$ cat src/rtl/mult_div_pkg.sv
// Shared encodings and constants for the iterative HI/LO multiply/divide unit.
package mult_div_pkg;

    typedef enum logic [1:0] {
        OP_MULT  = 2'b00,
        OP_MULTU = 2'b01,
        OP_DIV   = 2'b10,
        OP_DIVU  = 2'b11
    } op_e;

    typedef enum logic [1:0] {
        IDLE = 2'b00,
        CALC = 2'b01,
        FIX  = 2'b10
    } state_e;

    localparam int ITERATIONS = 32;
    localparam int CNT_W      = $clog2(ITERATIONS);

    function automatic logic is_signed_op(input op_e op);
        return (op == OP_MULT) || (op == OP_DIV);
    endfunction

    function automatic logic is_div_op(input op_e op);
        return op[1];
    endfunction

endpackage

$ cat src/rtl/mult_div_unit.sv
// Iterative 32-bit multiply/divide unit owning the HI/LO pair: one shift-add or
// restoring-subtract step per cycle on operand magnitudes, sign fix-up at the end.
module mult_div_unit
    import mult_div_pkg::*;
#(
    parameter int WIDTH = 32
) (
    input  logic             Clock,
    input  logic             Reset_N,
    input  logic             Start,
    input  logic [1:0]       Op,
    input  logic [WIDTH-1:0] Operand_A,
    input  logic [WIDTH-1:0] Operand_B,
    input  logic             Write_HI,
    input  logic             Write_LO,
    input  logic [WIDTH-1:0] Write_Data,
    output logic [WIDTH-1:0] HI,
    output logic [WIDTH-1:0] LO,
    output logic             Busy,
    output logic             Done
);

    state_e               state_q, state_d;
    op_e                  op_q, op_d;
    logic [2*WIDTH-1:0]   acc_q, acc_d;
    logic [WIDTH-1:0]     opnd_q, opnd_d;
    logic                 neg_a_q, neg_a_d;
    logic                 neg_b_q, neg_b_d;
    logic [CNT_W-1:0]     cnt_q, cnt_d;
    logic [WIDTH-1:0]     hi_q, hi_d;
    logic [WIDTH-1:0]     lo_q, lo_d;
    logic                 busy_q, done_q;

    op_e                  start_op;
    logic                 start_signed;
    logic [WIDTH-1:0]     abs_a, abs_b;

    logic [WIDTH:0]       alu_x, alu_y;
    logic [WIDTH+1:0]     alu_r;
    logic [2*WIDTH-1:0]   step_acc;
    logic [2*WIDTH-1:0]   prod_fix;
    logic [WIDTH-1:0]     quo_fix, rem_fix;

    assign start_op     = op_e'(Op);
    assign start_signed = is_signed_op(start_op);
    assign abs_a        = (start_signed && Operand_A[WIDTH-1]) ? -Operand_A : Operand_A;
    assign abs_b        = (start_signed && Operand_B[WIDTH-1]) ? -Operand_B : Operand_B;

    // One adder/subtractor serves both: multiply adds the multiplicand to the
    // upper word, divide subtracts the divisor from the shifted partial remainder.
    assign alu_x = is_div_op(op_q) ? acc_q[2*WIDTH-1:WIDTH-1] : {1'b0, acc_q[2*WIDTH-1:WIDTH]};
    assign alu_y = {1'b0, opnd_q};
    assign alu_r = is_div_op(op_q) ? ({1'b0, alu_x} - {1'b0, alu_y})
                                   : ({1'b0, alu_x} + {1'b0, alu_y});

    always_comb begin
        if (is_div_op(op_q)) begin
            if (!alu_r[WIDTH+1]) begin
                step_acc = {alu_r[WIDTH-1:0], acc_q[WIDTH-2:0], 1'b1};
            end else begin
                step_acc = {acc_q[2*WIDTH-2:0], 1'b0};
            end
        end else if (acc_q[0]) begin
            step_acc = {alu_r[WIDTH:0], acc_q[WIDTH-1:1]};
        end else begin
            step_acc = {1'b0, acc_q[2*WIDTH-1:1]};
        end
    end

    // A zero divisor leaves the dividend magnitude as remainder, so the usual
    // remainder sign fix already restores the original dividend for HI.
    assign prod_fix = (neg_a_q ^ neg_b_q) ? -acc_q : acc_q;
    assign quo_fix  = (opnd_q == '0)        ? '1
                    : (neg_a_q ^ neg_b_q)   ? -acc_q[WIDTH-1:0] : acc_q[WIDTH-1:0];
    assign rem_fix  = neg_a_q ? -acc_q[2*WIDTH-1:WIDTH] : acc_q[2*WIDTH-1:WIDTH];

    always_comb begin
        // NOTE: every next-state signal takes its hold value first so no path leaves it unassigned (no latches).
        state_d = state_q;
        op_d    = op_q;
        acc_d   = acc_q;
        opnd_d  = opnd_q;
        neg_a_d = neg_a_q;
        neg_b_d = neg_b_q;
        cnt_d   = cnt_q;
        hi_d    = hi_q;
        lo_d    = lo_q;

        unique case (state_q)
            IDLE: begin
                if (Start) begin
                    state_d = CALC;
                    op_d    = start_op;
                    neg_a_d = start_signed & Operand_A[WIDTH-1];
                    neg_b_d = start_signed & Operand_B[WIDTH-1];
                    cnt_d   = '0;
                    if (is_div_op(start_op)) begin
                        acc_d  = {{WIDTH{1'b0}}, abs_a};
                        opnd_d = abs_b;
                    end else begin
                        acc_d  = {{WIDTH{1'b0}}, abs_b};
                        opnd_d = abs_a;
                    end
                end else begin
                    if (Write_HI) hi_d = Write_Data;
                    if (Write_LO) lo_d = Write_Data;
                end
            end
            CALC: begin
                acc_d = step_acc;
                cnt_d = cnt_q + 1'b1;
                if (cnt_q == CNT_W'(ITERATIONS - 1)) state_d = FIX;
            end
            FIX: begin
                state_d = IDLE;
                if (is_div_op(op_q)) begin
                    hi_d = rem_fix;
                    lo_d = quo_fix;
                end else begin
                    {hi_d, lo_d} = prod_fix;
                end
            end
            default: state_d = IDLE;
        endcase
    end

    // NOTE: state registers use non-blocking assignments so every flop samples pre-edge values.
    always_ff @(posedge Clock or negedge Reset_N) begin
        if (!Reset_N) begin
            state_q <= IDLE;
            op_q    <= OP_MULT;
            acc_q   <= '0;
            opnd_q  <= '0;
            neg_a_q <= 1'b0;
            neg_b_q <= 1'b0;
            cnt_q   <= '0;
            hi_q    <= '0;
            lo_q    <= '0;
            busy_q  <= 1'b0;
            done_q  <= 1'b0;
        end else begin
            state_q <= state_d;
            op_q    <= op_d;
            acc_q   <= acc_d;
            opnd_q  <= opnd_d;
            neg_a_q <= neg_a_d;
            neg_b_q <= neg_b_d;
            cnt_q   <= cnt_d;
            hi_q    <= hi_d;
            lo_q    <= lo_d;
            busy_q  <= (state_d != IDLE);
            done_q  <= (state_q == FIX);
        end
    end

    assign HI   = hi_q;
    assign LO   = lo_q;
    assign Busy = busy_q;
    assign Done = done_q;

endmodule

$ cat config.mk
export PLATFORM = asap7
export DESIGN_NAME = mult_div_unit
export DESIGN_NICKNAME = d
export VERILOG_FILES = /design/src/rtl/mult_div_pkg.sv /design/src/rtl/mult_div_unit.sv
export SDC_FILE = /design/constraint.sdc
export NUM_CORES = 1
export LEC_CHECK = 0
export BUFFER_PORTS_ARGS = -buffer_cell BUFx4_ASAP7_75t_R
export CAP_MARGIN = 20
export CORE_ASPECT_RATIO = 0.9
export CORE_MARGIN = 1
export CORE_UTILIZATION = 60
export CORNER = TC
export CTS_CLUSTER_SIZE = 25
export DETAILED_ROUTE_END_ITERATION = 12
export PLACE_DENSITY = 0.88
export SLEW_MARGIN = 40
export SYNTH_ARGS = -nofsm -noshare
export SYNTH_HDL_FRONTEND = slang
export SYNTH_SLANG_ARGS = --single-unit
$ cat constraint.sdc
# times in ps, capacitances in fF
create_clock -name Clock -period 1610 [get_ports Clock]
set_input_delay 322 -clock Clock [delete_from_list [all_inputs] [get_ports Clock]]
set_output_delay 322 -clock Clock [all_outputs]
set_load 1 [all_outputs]
# Word level (Yosys, flattened, before mapping)
# Cells that the tools add are included.
[word_totals] register_bits=173
[op_classes] n_addsub=8 eq_ne=8 mux=28 bitwise_logic=3 n_reduce_logical=13
[op_table] op="2-to-1 mux 32 bit" n=13
[op_table] op="2-to-1 mux 64 bit" n=5
[op_table] op="negation 32 bit" n=4
[op_table] op="one-hot mux 32 bit (2 select lines)" n=2
[op_table] op="one-hot mux 64 bit (2 select lines)" n=1
[op_table] op="negation 64 bit" n=1
[op_table] op="adder 33 x 32 -> 34 bit" n=1
[op_table] op="2-to-1 mux 34 bit" n=1
[op_table] op="subtractor 33 x 32 -> 34 bit" n=1
[op_table] op="2-to-1 mux 33 bit" n=1
[op_table] op="zero test 32 bit" n=1
[op_table] op="one-hot mux 5 bit (2 select lines)" n=1
[op_table] op="inequality test 2 bit, second input constant" n=4
[op_table] op="AND reduction 3 bit" n=2
[op_table] op="nonzero test 2 bit" n=3
[op_table] op="adder 5 x 1 -> 5 bit, second input constant" n=1
[op_table] op="equality test 5 bit, second input constant" n=1
[op_table] op="2-to-1 mux 5 bit" n=1
[op_table] op="equality test 2 bit, second input constant" n=2
[op_table] op="zero test 2 bit" n=2
[op_table] op="2-to-1 mux 2 bit" n=2
[op_table] op="one-hot mux 2 bit (2 select lines)" n=1
[op_table] op="AND reduction 2 bit" n=2
[op_table] op="AND 1 bit" n=2
[op_table] op="other kinds (4)" n=5

# Depth between registers and ports, before layout
# Gate-level depths: netlist of run 1.
[depth] word_depth=7 mapped_depth=18 mapped_depth_nobuf=15

# Worst setup path before layout of run 1
# Ideal clock, no wire load.
[synth_timing] path_kind="input-to-reg" from="in Operand_B[4]" to="reg acc_q[30]" arrival_ps=796.7 t_required_ps=1591.0 slack_ps=794.3 stages=13 path_buffers=1 cell_sequence="OR5x1 -> OR5x1 -> OR5x1 -> BUFx2 -> OR3x1 -> OR5x1 -> OR3x1 -> OR4x1 -> AND2x2 -> XNOR2x1 -> NOR2x1 -> AO31x2 -> OA22x2"
[synth_between] elab_chain_len=5
[synth_lines] item="from (decl)" line_no="mult_div_unit.sv:13" rtl="input logic [WIDTH-1:0] Operand_B,"
[synth_lines] item="negation 32 bit" line_no="mult_div_unit.sv:47" rtl="assign abs_b = (start_signed && Operand_B[WIDTH-1]) ? -Operand_B : Operand_B;"
[synth_lines] item="2-to-1 mux 32 bit" line_no="mult_div_unit.sv:47"
[synth_lines] item="2-to-1 mux 32 bit" line_no="mult_div_unit.sv:97" rtl="if (is_div_op(start_op)) begin"
[synth_lines] item="2-to-1 mux 64 bit" line_no="mult_div_unit.sv:91" rtl="if (Start) begin"
[synth_lines] item="one-hot mux 64 bit (2 select lines)" line_no="mult_div_unit.sv:89" rtl="unique case (state_q)"
[synth_lines] item="to (signal assigned)" line_no="mult_div_unit.sv:132" rtl="acc_q <= '0;"
[synth_lines] item="to (signal assigned)" line_no="mult_div_unit.sv:144" rtl="acc_q <= acc_d;"
[synth_lines] item="to (decl)" line_no="mult_div_unit.sv:25" rtl="logic [2*WIDTH-1:0] acc_q, acc_d;"
# No other way between the ends. The select of a mux whose other input is x is not followed.
# A chain may end at the register's enable or synchronous reset.

# Worst setup path in the final report of run 1
[layout_timing] from="reg op_q[1]" to="reg acc_q[32]"
[layout_between] elab_chain_len=6
[layout_lines] item="from (decl)" line_no="mult_div_unit.sv:24" rtl="op_e op_q, op_d;"
[layout_lines] item="from (signal assigned)" line_no="mult_div_unit.sv:143" rtl="op_q <= op_d;"
[layout_lines] item="2-to-1 mux 33 bit" line_no="mult_div_unit.sv:51" rtl="assign alu_x = is_div_op(op_q) ? acc_q[2*WIDTH-1:WIDTH-1] : {1'b0, acc_q[2*WIDTH-1:WIDTH]};"
[layout_lines] item="adder 33 x 32 -> 34 bit / subtractor 33 x 32 -> 34 bit (equally long branches)" line_no="mult_div_unit.sv:54, mult_div_unit.sv:53"
[layout_lines] item="2-to-1 mux 34 bit" line_no="mult_div_unit.sv:53" rtl="assign alu_r = is_div_op(op_q) ? ({1'b0, alu_x} - {1'b0, alu_y})"
[layout_lines] item="2-to-1 mux 64 bit, on equally long branches" line_no="mult_div_unit.sv:63, mult_div_unit.sv:58"
[layout_lines] item="2-to-1 mux 64 bit *" line_no="mult_div_unit.sv:57" rtl="if (is_div_op(op_q)) begin"
[layout_lines] item="one-hot mux 64 bit (2 select lines) *" line_no="mult_div_unit.sv:89"
# Every way passes the cells marked *; elsewhere a longest branch is shown, timed or not.

==> flow_metrics.py, run 1 <==
metrics = {
    "timing": {
        "period_needed_ps": 844,
        "slew_violations": 0,
        "worstMarginPinSlew_ps": 194,
        "slew_headroom_pct": 39.4,
        "setup_violations": 0,
        "rsz0062_at_grt": "no",
        "tns_ps": 0,
        "finalCritPeriodShare_pct": 52.4,
        "max_freq_mhz": 1190,
        "final_hold_viol_count": 0,
        "fin_worst_skew_ps": 19.5,
    },
    "global_route": {
        "grt_start_max_net_pins": 123,
        "grt_pass1_vias": 20646,
        "grt_usage_pct": 15.5,
        "grtUsagem3_pct": 30.1,
        "grt_pass1_wl_um": 11100,
        "m4_usage_pct": 5.14,
        "gr-total-overflow": 0,
        "gr-max-usage-layer": "M2",
        "grt_use_m2_pct": 37.4,
    },
    "clock_network": {
        "root_buffer": "BUFx8",
        "cts_hold_buf": 0,
        "clock-sinks": 172,
        "clockBufferDepth": 2,
        "numCtsBuffers": 17,
        "cts-resized-gates": 0,
        "clkTransAtPathRegs_ps": 15,
        "cts_setup_buffers": 0,
        "htreeDepth": 4,
        "clock_latency_ps": 92,
        "cts_tree": "built",
    },
    "placed_design": {
        "port_buffers": 168,
        "dpl.hpwl_um": 5620,
        "gp_congestion": 0.628,
        "placed_area_sq_um": 300,
    },
    "power": {
        "leakage_nw": 230,
        "pwr_density_cell_nw_per_um2": 6250,
        "vdd_drop_max_mv": 2.36,
    },
    "detailed_routing": {
        "totalWireLength_um": 7350,
        "firstDrtPassIters": 4,
        "drt_iter0_drc": 770,
        "drc": 0,
        "vias_per_cell": 8.93,
        "ant_nets": 0,
        "wl_per_cell_um": 2.75,
        "vias": 23836,
    },
    "final_layout": {
        "diodes": 0,
        "area_growth_pct": 11.1,
        "final_nets": 2609,
        "nFillCells": 2131,
        "final_design_area_no_fill_sq_um": 310,
        "final_layout_size_suffix_gt1_share_pct": 38.2,
    },
    "worst_setup_path": {
        "cp_max_fo": 73,
        "crit_path_top_delay_cell": "INVx4",
        "cp-startpoint": "op_q[1]",
        "cp-start-kind": "register",
        "r2r-start": "op_q[1]",
        "critPathArrivalTime_ps": 914,
        "cp_slowest_stage_delay_ps": 87,
        "cp.required_ps": 1680,
        "r2r-end": "acc_q[32]",
        "criticalPathCategory": "register to register",
        "crit_path_cell_trace": "BUFx3 > INVx4 > BUFx4 > BUFx16f > BUFx16f > AO31x2 > XNOR2x2 > XOR2x2 > AND4x1 > AO22x1 > AO21x1 > AO21x1 > AOI21x1 > BUFx6f > BUFx4f > BUFx6f > OR3x1 > AO31x2 > AO32x1",
        "r2r_cells": 19,
        "reg2reg_slack_ps": 766,
        "endpoint_kind": "register",
    },
    "yosys": {
        "synth_seq_area_share_pct": 23.4,
        "synth_compound_area_share_pct": 29.4,
        "async_flop_share_pct": 100,
        "synth_simple_gate_area_share_pct": 27.5,
        "synth_comb_area_leader": "compound AO/OA/AOI/OAI gates",
        "syn_area_per_cell_sq_um": 0.122,
        "syn_area_sq_um": 279,
        "yosysUniqueCellTypes": 44,
        "ys.flop_type": "DFFASRHQNx1",
        "synth_xor_area_share_pct": 11.2,
        "synth_cells": 2289,
        "ys_ff_latch": 172,
        "yosysWarnings": 1,
        "synthAdderAreaFrac_pct": 0.825,
    },
    "floorplanning": {
        "core_area_sq_um": 459,
        "die_y_um": 22.5,
        "initial_core_util_pct": 60.8,
        "die-area_sq_um": 556,
        "die_x_um": 24.7,
        "io_pins": 169,
        "rows": 75,
    },
    "min_path": {
        "hold_path.startpoint": "cnt_q[4]",
        "hold-path-endpoint": "cnt_q[4]",
        "hold_depth": 1,
        "hp-class": "register to register",
    },
    "run_status": {
        "status": "finished, final reports clean",
    },
    "flow_run": {
        "maxCapViolCount": 0,
    },
}
## per-stage QoR
| stage | util [%] | worst slack (ps) | std cells | power (mW) | hold WS (ps) |
|---|---|---|---|---|---|
| 2_1_floorplan | - | 794 | 2460 | 1.57 | 57.4 |
| 3_3_place_gp | 64.6 | 744 | 2614 | 1.73 | 60.3 |
| 3_5_place_dp | 65.3 | 742 | 2628 | 1.76 | 61.1 |
| 4_1_cts | 67.0 | 798 | 2660 | 1.90 | 61.8 |
| 5_1_grt | 67.5 | 753 | 2668 | 1.99 | 64.9 |
| 6_report | 67.5 | 766 | 2668 | 1.94 | 61.9 |
## cell usage after synthesis (all sizes together), types with 31 or more instances
cell	n	share of area (%)
AND2	128	4.0
AND3	107	3.4
AND4	59	2.2
AND5	32	1.4
AO21	201	6.3
AOI21	56	2.3
BUF	180	4.7
DFFASRHQN	172	23
INV	187	2.9
NAND2	189	5.9
NOR2	92	2.9
OA21	144	5.3
OA211	119	5.0
OAI21	39	1.6
OR2	40	1.3
OR3	114	3.6
OR4	31	1.1
XNOR2	139	8.0
XOR2	56	3.2
## final cells by class
type                            count  area (sq um)  area share [%]
Inverter                          187          8.30            2.68
Tie cell                          172          7.52            2.43
Sequential cell                   172          65.2            21.0
Tap cell                          150          4.37            1.41
Timing Repair Buffer              206          24.4            7.88
Multi-Input combinational cell   1749           192            62.1
Clock buffer                       20          5.66            1.82
Clock inverter                     12          2.10           0.677
## worst max path at each step
| stage | to | depth (start not counted) |
|---|---|---|
| 6_report | acc_q[32] | 19 |
| 5_1_grt | acc_q[32] | 19 |
| 4_1_cts | acc_q[32] | 17 |
| 3_5_place_dp | acc_q[30] | 13 |
| 3_3_place_gp | acc_q[30] | 13 |
| 2_1_floorplan | acc_q[30] | 13 |
## cells by family after synthesis
| group | after synthesis |
|---|---|
| AOI/OAI and AO/OA | 709 |
| xor gates and xnor gates | 195 |
| and+or+nand+nor | 828 |
| DFF | 172 |
| buffers and inverters | 367 |
| adders and majority gates | 17 |
| other | 1 |
## routing by layer
layer	vias up	routed length [um]
M1	8401	-
M2	12525	2270
M3	2669	3480
M4	225	1360
M5	12	210
M6	4	13
M7	-	15
## flip-flops by register name, summed over array words and instances, names as in the netlist
signal and flops:
opnd_q 32, HI 32, neg_a_q 1, op_q 1, cnt_q 5, state_q 2, Done 1, LO 32
neg_b_q 1, acc_q 64, Busy 1
## worst max-delay path: cells and delay by family (launching register included)
kind                   cells  cell delay (ps)
AND/OR/NAND/NOR            2               64
flip-flops                 1               56
AO/OA/AOI/OAI              7              221
XOR/XNOR                   2               78
buffers and inverters      8              362
## cell usage in the layout, fill, tap and decap left out, types with 59 or more instances in the layout
cell	instances
AO21x1	199
NAND2x1	189
INVx1	182
DFFASRHQNx1	172
TIEHIx1	172
BUFx4	169
OA21x2	144
XNOR2x2	138
AND2x2	128
OA211x2	119
OR3x1	114
AND3x1	107
NOR2x1	92
AND4x1	59
## where the power goes
group	internal [mW]	total, mW	switching (mW)
logic	0.783	1.46	0.679
registers	0.226	0.336	0.110
clock network	0.0790	0.139	0.0602
total	1.09	1.94	0.849
Power figures use the tool's default switching activity.
==> inputs of run 2 (changes only) <==
==> constraint.sdc (replaced) <==
# times in ps, capacitances in fF
create_clock -name Clock -period 870 [get_ports Clock]
set_input_delay 174 -clock Clock [delete_from_list [all_inputs] [get_ports Clock]]
set_output_delay 174 -clock Clock [all_outputs]
set_load 1 [all_outputs]
==> run 2 against run 1 <==
Die area is the same. Hold slack lost 0.42 ps. Non-clock buffer count shrank 3. Setup slack lost 620 ps. Wire length shrank 0.18%. Clock skew shrank 4.2 ps. Total power grew 85%. Fmax grew 16%. Combinational power grew 84%. Largest power group unchanged. Sequential power grew 85%. Critical endpoint is now acc_q[35].
==> flow_metrics.py, run 2 (same netlist as run 1, synthesis figures left out) <==
metrics = {
    "run_status": {
        "status": "finished, final reports clean",
    },
    "detailed_routing": {
        "firstDrtPassIters": 4,
        "vias_per_cell": 8.84,
        "totalWireLength_um": 7340,
        "vias": 23557,
        "drt_iter0_drc": 737,
        "ant_nets": 0,
        "wl_per_cell_um": 2.75,
        "drc": 0,
    },
    "floorplanning": {
        "initial_core_util_pct": 60.8,
        "die-area_sq_um": 556,
        "die_y_um": 22.5,
        "rows": 75,
        "io_pins": 169,
        "die_x_um": 24.7,
        "core_area_sq_um": 459,
    },
    "flow_run": {
        "maxCapViolCount": 0,
    },
    "final_layout": {
        "diodes": 0,
        "final_nets": 2606,
        "final_common_cell": "AO21x1",
        "nFillCells": 2240,
        "layout_common_cells": "AO21x1 (200), NAND2x1 (189), INVx1 (182), DFFASRHQNx1 (172), TIEHIx1 (172)",
        "area_growth_pct": 10.8,
        "ff_latch_area_sq_um": 65.2,
        "multiInputGateArea_sq_um": 192,
        "regMostFlops": "acc_q",
        "stdcell_count": 2665,
        "final_layout_size_suffix_gt1_share_pct": 38.1,
        "largest_register_ffs": 64,
    },
    "power": {
        "leakage_nw": 227,
        "pwr_density_cell_nw_per_um2": 11600,
        "vdd_drop_max_mv": 4.09,
        "total_power_mw": 3.58,
    },
    "placed_design": {
        "gp_congestion": 0.644,
        "placed_cells": 2629,
        "port_buffers": 168,
        "dpl.hpwl_um": 5540,
        "pre_cts_ws_ps": 153,
    },
    "global_route": {
        "grt_usage_pct": 15.3,
        "gr-total-overflow": 0,
        "grt_pass1_wl_um": 11000,
        "grt_start_max_net_pins": 155,
        "grt_pass1_vias": 20146,
    },
    "min_path": {
        "hold_path.startpoint": "cnt_q[4]",
        "hp-class": "register to register",
    },
    "clock_network": {
        "root_buffer": "BUFx8",
        "cts_tree": "built",
        "clock-sinks": 172,
        "numCtsBuffers": 17,
        "cts_hold_buf": 0,
        "clockBufferDepth": 2,
        "clock_latency_ps": 89,
        "htreeDepth": 4,
        "cts-resized-gates": 0,
        "clkTransAtPathRegs_ps": 15,
        "cts_setup_buffers": 0,
    },
    "worst_setup_path": {
        "cp.required_ps": 941,
        "cp-startpoint": "opnd_q[0]",
        "r2r-start": "opnd_q[0]",
        "criticalPathCategory": "register to register",
        "cp-start-kind": "register",
        "cp_max_fo": 30,
        "critPathArrivalTime_ps": 799,
        "endpoint_kind": "register",
    },
    "timing": {
        "tns_ps": 0,
        "period_needed_ps": 728,
        "worstMarginPinSlew_ps": 196,
        "rsz0062_at_grt": "no",
        "slew_violations": 0,
        "worst_slack_ps": 142,
        "fin_worst_skew_ps": 15.3,
        "slew_headroom_pct": 38.8,
        "setup_violations": 0,
        "final_hold_viol_count": 0,
        "max_freq_mhz": 1370,
        "finalCritPeriodShare_pct": 83.7,
    },
}
-- run 2: cell count changes in the layout (fill, tap and decap cells not counted), sizes merged --
cell	delta
BUF	-5
INV	-1
CKINVDC	+3
-- run 2: through the flow --
stage | hold slack [ps] | utilization (%) | cell area [sq um]
6_report | 61.5 | 67.3 | 309
5_1_grt | 61.5 | 67.3 | 309
4_1_cts | 60.1 | 66.9 | 307
3_5_place_dp | 60.4 | 65.1 | 299
3_3_place_gp | 59.9 | 64.7 | 297
2_1_floorplan | 57.4 | - | 287
-- run 2: final timing paths --
kind | cells past startpoint | endpoint | slack, ps
max | 14 | acc_q[35] | 142
min | 1 | cnt_q[4] | 61
max reg2reg | 14 | acc_q[35] | 142
min reg2reg | 1 | cnt_q[4] | 61
max in group asynchronous | 4 | opnd_q[8] | 590
min in group asynchronous | 1 | Busy | 91
-- run 2: area by class of cell --
cell class,count,share of cell area (%)
Clock buffer,18,1.78
Clock inverter,14,1.00
Inverter,187,2.68
Multi-Input combinational cell,1749,62.3
Sequential cell,172,21.1
Tap cell,150,1.41
Tie cell,172,2.43
Timing Repair Buffer,203,7.34
-- run 2: worst max-delay path, cell delays in order, from the launching register on --
cell and delay [ps]:
DFFASRHQNx1 93, AND5x2 74, AND3x1 101, BUFx3 59, AND5x1 46, AO221x1 28
XNOR2x2 43, AND2x2 25, AND4x1 17, AO21x1 34, AO21x1 29, BUFx3 38
AND2x2 39, AO21x1 23, AO222x2 40
-- run 2: where the power goes --
group / internal [mW] / switching (mW) / total, mW
clock: 0.147 / 0.120 / 0.267
sequential: 0.418 / 0.204 / 0.622
combinational: 1.43 / 1.25 / 2.69
-- run 2: routing by layer --
| metal | share of wire (%) | GRT usage (%) | wire length [um] |
|---|---|---|---|
| M2 | 32 | 37.3 | 2360 |
| M3 | 48 | 30.1 | 3500 |
| M4 | 18 | 5.15 | 1290 |
| M5 | 2.4 | 2.51 | 173 |
| M6 | 0.055 | 0 | 4 |
| M7 | 0 | 0 | 0 |
==> inputs of run 3 (changes only) <==
--- a/config.mk
+++ b/config.mk
@@ -9,11 +9,11 @@
 export CAP_MARGIN = 20
 export CORE_ASPECT_RATIO = 0.9
 export CORE_MARGIN = 1
-export CORE_UTILIZATION = 60
+export CORE_UTILIZATION = 56
 export CORNER = TC
 export CTS_CLUSTER_SIZE = 25
 export DETAILED_ROUTE_END_ITERATION = 12
-export PLACE_DENSITY = 0.88
+export PLACE_DENSITY = 0.86
 export SLEW_MARGIN = 40
 export SYNTH_ARGS = -nofsm -noshare
 export SYNTH_HDL_FRONTEND = slang
==> constraint.sdc (replaced) <==
# times in ps, capacitances in fF
create_clock -name Clock -period 630 [get_ports Clock]
set_input_delay 126 -clock Clock [delete_from_list [all_inputs] [get_ports Clock]]
set_output_delay 126 -clock Clock [all_outputs]
set_load 1 [all_outputs]
==> run 3 against run 2 <==
First-iteration DRC count rose by 5.8%. Fmax grew 19%. Clock-buffer cell count increased by 3. Critical path type unchanged.
==> flow_metrics.py, run 3 (same netlist as run 1, synthesis figures left out) <==
metrics = {
    "run_status": {
        "status": "finished, final reports clean",
    },
    "timing": {
        "slew_violations": 0,
        "final_hold_viol_count": 0,
        "fin_worst_skew_ps": 8.41,
        "rsz0062_at_grt": "no",
        "slew_headroom_pct": 34.0,
        "tns_ps": 0,
        "worstMarginPinSlew_ps": 211,
        "period_needed_ps": 613,
        "finalCritPeriodShare_pct": 97.3,
        "setup_violations": 0,
        "max_freq_mhz": 1630,
        "holdWs_ps": 54.8,
    },
    "clock_network": {
        "cts_hold_buf": 0,
        "clock_latency_ps": 83,
        "cts_tree": "built",
        "numCtsBuffers": 17,
        "cts_setup_buffers": 0,
        "clock-sinks": 172,
        "root_buffer": "BUFx8",
        "clkTransAtPathRegs_ps": 15,
        "htreeDepth": 4,
        "clockBufferDepth": 2,
        "cts-resized-gates": 0,
    },
    "placed_design": {
        "gp_congestion": 0.654,
        "dpl.hpwl_um": 5820,
        "port_buffers": 168,
    },
    "global_route": {
        "grt_pass1_vias": 20656,
        "grt_start_max_net_pins": 86,
        "grt_pass1_wl_um": 11200,
        "gr-total-overflow": 0,
        "grt_usage_pct": 14.8,
    },
    "worst_setup_path": {
        "endpoint": "acc_q[32]",
        "cp.required_ps": 688,
        "r2r_cells": 14,
        "r2r-start": "opnd_q[8]",
        "critPathArrivalTime_ps": 671,
        "cp_max_fo": 16,
        "criticalPathCategory": "register to register",
        "r2r-end": "acc_q[32]",
        "cp-start-kind": "register",
        "cp-startpoint": "opnd_q[8]",
        "reg2reg_slack_ps": 17,
        "endpoint_kind": "register",
    },
    "detailed_routing": {
        "ant_nets": 0,
        "firstDrtPassIters": 8,
        "vias": 24053,
        "wl_m3_um": 3520,
        "drt-m2-wl_um": 2480,
        "drc": 0,
        "drt_iter0_drc": 780,
        "vias_per_cell": 8.85,
        "wl_m4_um": 1270,
        "wl_per_cell_um": 2.74,
        "totalWireLength_um": 7450,
    },
    "final_layout": {
        "diodes": 0,
        "final_common_cell": "AO21x1",
        "largest_register_ffs": 64,
        "multiInputGateArea_sq_um": 192,
        "nFillCells": 2366,
        "area_growth_pct": 11.7,
        "final_nets": 2653,
        "regMostFlops": "acc_q",
        "final_layout_size_suffix_gt1_share_pct": 39.1,
        "ff_latch_area_sq_um": 65.2,
        "layout_common_cells": "AO21x1 (200), NAND2x1 (189), INVx1 (183), DFFASRHQNx1 (172), TIEHIx1 (172)",
    },
    "power": {
        "total_power_mw": 5.01,
        "vdd_drop_max_mv": 6.31,
        "pwr_density_cell_nw_per_um2": 16100,
        "leakage_nw": 232,
    },
    "floorplanning": {
        "die_x_um": 25.5,
        "initial_core_util_pct": 56.4,
        "die-area_sq_um": 592,
        "die_y_um": 23.2,
        "io_pins": 169,
        "core_area_sq_um": 495,
        "rows": 78,
    },
    "flow_run": {
        "maxCapViolCount": 0,
    },
    "min_path": {
        "hp-class": "input pin to async pin",
    },
}
==> run 3: worst min path at each step <==
stage	from	to	slack (ps)	cells past startpoint
after CTS	Reset_N	Busy	59	1
after floorplan	cnt_q[4]	cnt_q[4]	57	1
after global placement	cnt_q[4]	cnt_q[4]	60	1
after global routing	Reset_N	Busy	55	1
final	Reset_N	Busy	55	1
after detailed placement	cnt_q[4]	cnt_q[4]	61	1
==> run 3: per-layer routing <==
metal	track usage [%]	part of all wire, %
M7	0.0475	0.027
M2	36.2	33
M5	2.56	2.2
M3	29.0	47
M6	0.0105	0.17
M4	4.78	17
==> run 3: through the flow <==
stage | worst slack (ps) | util (%) | instance area, sq um | cells
floorplan | 10.3 | - | 287 | 2460
global placement | 10.6 | 61.1 | 302 | 2679
detailed placement | 6.61 | 61.2 | 303 | 2682
CTS | 30.8 | 62.8 | 311 | 2714
global route | 6.38 | 63.0 | 312 | 2718
finish | 16.9 | 63.0 | 312 | 2718
==> run 3: cell type report <==
cell class	count	area share (%)
multi-input cells	1749	61.7
clock inverters	11	0.594
tie cells	172	2.41
inverters	187	2.65
flip-flops and latches	172	20.9
clock buffers	21	1.91
well taps	156	1.46
repair buffers	250	8.30
==> run 3: power by group <==
part | leakage (nW) | internal [mW] | total, mW | switching [mW]
clock network | 10.9 | 0.211 | 0.365 | 0.154
registers | 30.2 | 0.577 | 0.807 | 0.230
logic | 191 | 2.02 | 3.84 | 1.82
==> run 3: critical path, stage by stage (launching register included) <==
cell and delay, ps:
DFFASRHQNx1 77, AND5x1 52, AND3x1 64, BUFx3 49, AOI21x1 23, OR3x1 37, OR4x1 49, OA211x2 39
OAI21x1 13, AO21x1 34, AO21x1 31, BUFx3 36, AO21x1 28, AO31x2 22, AO32x1 24
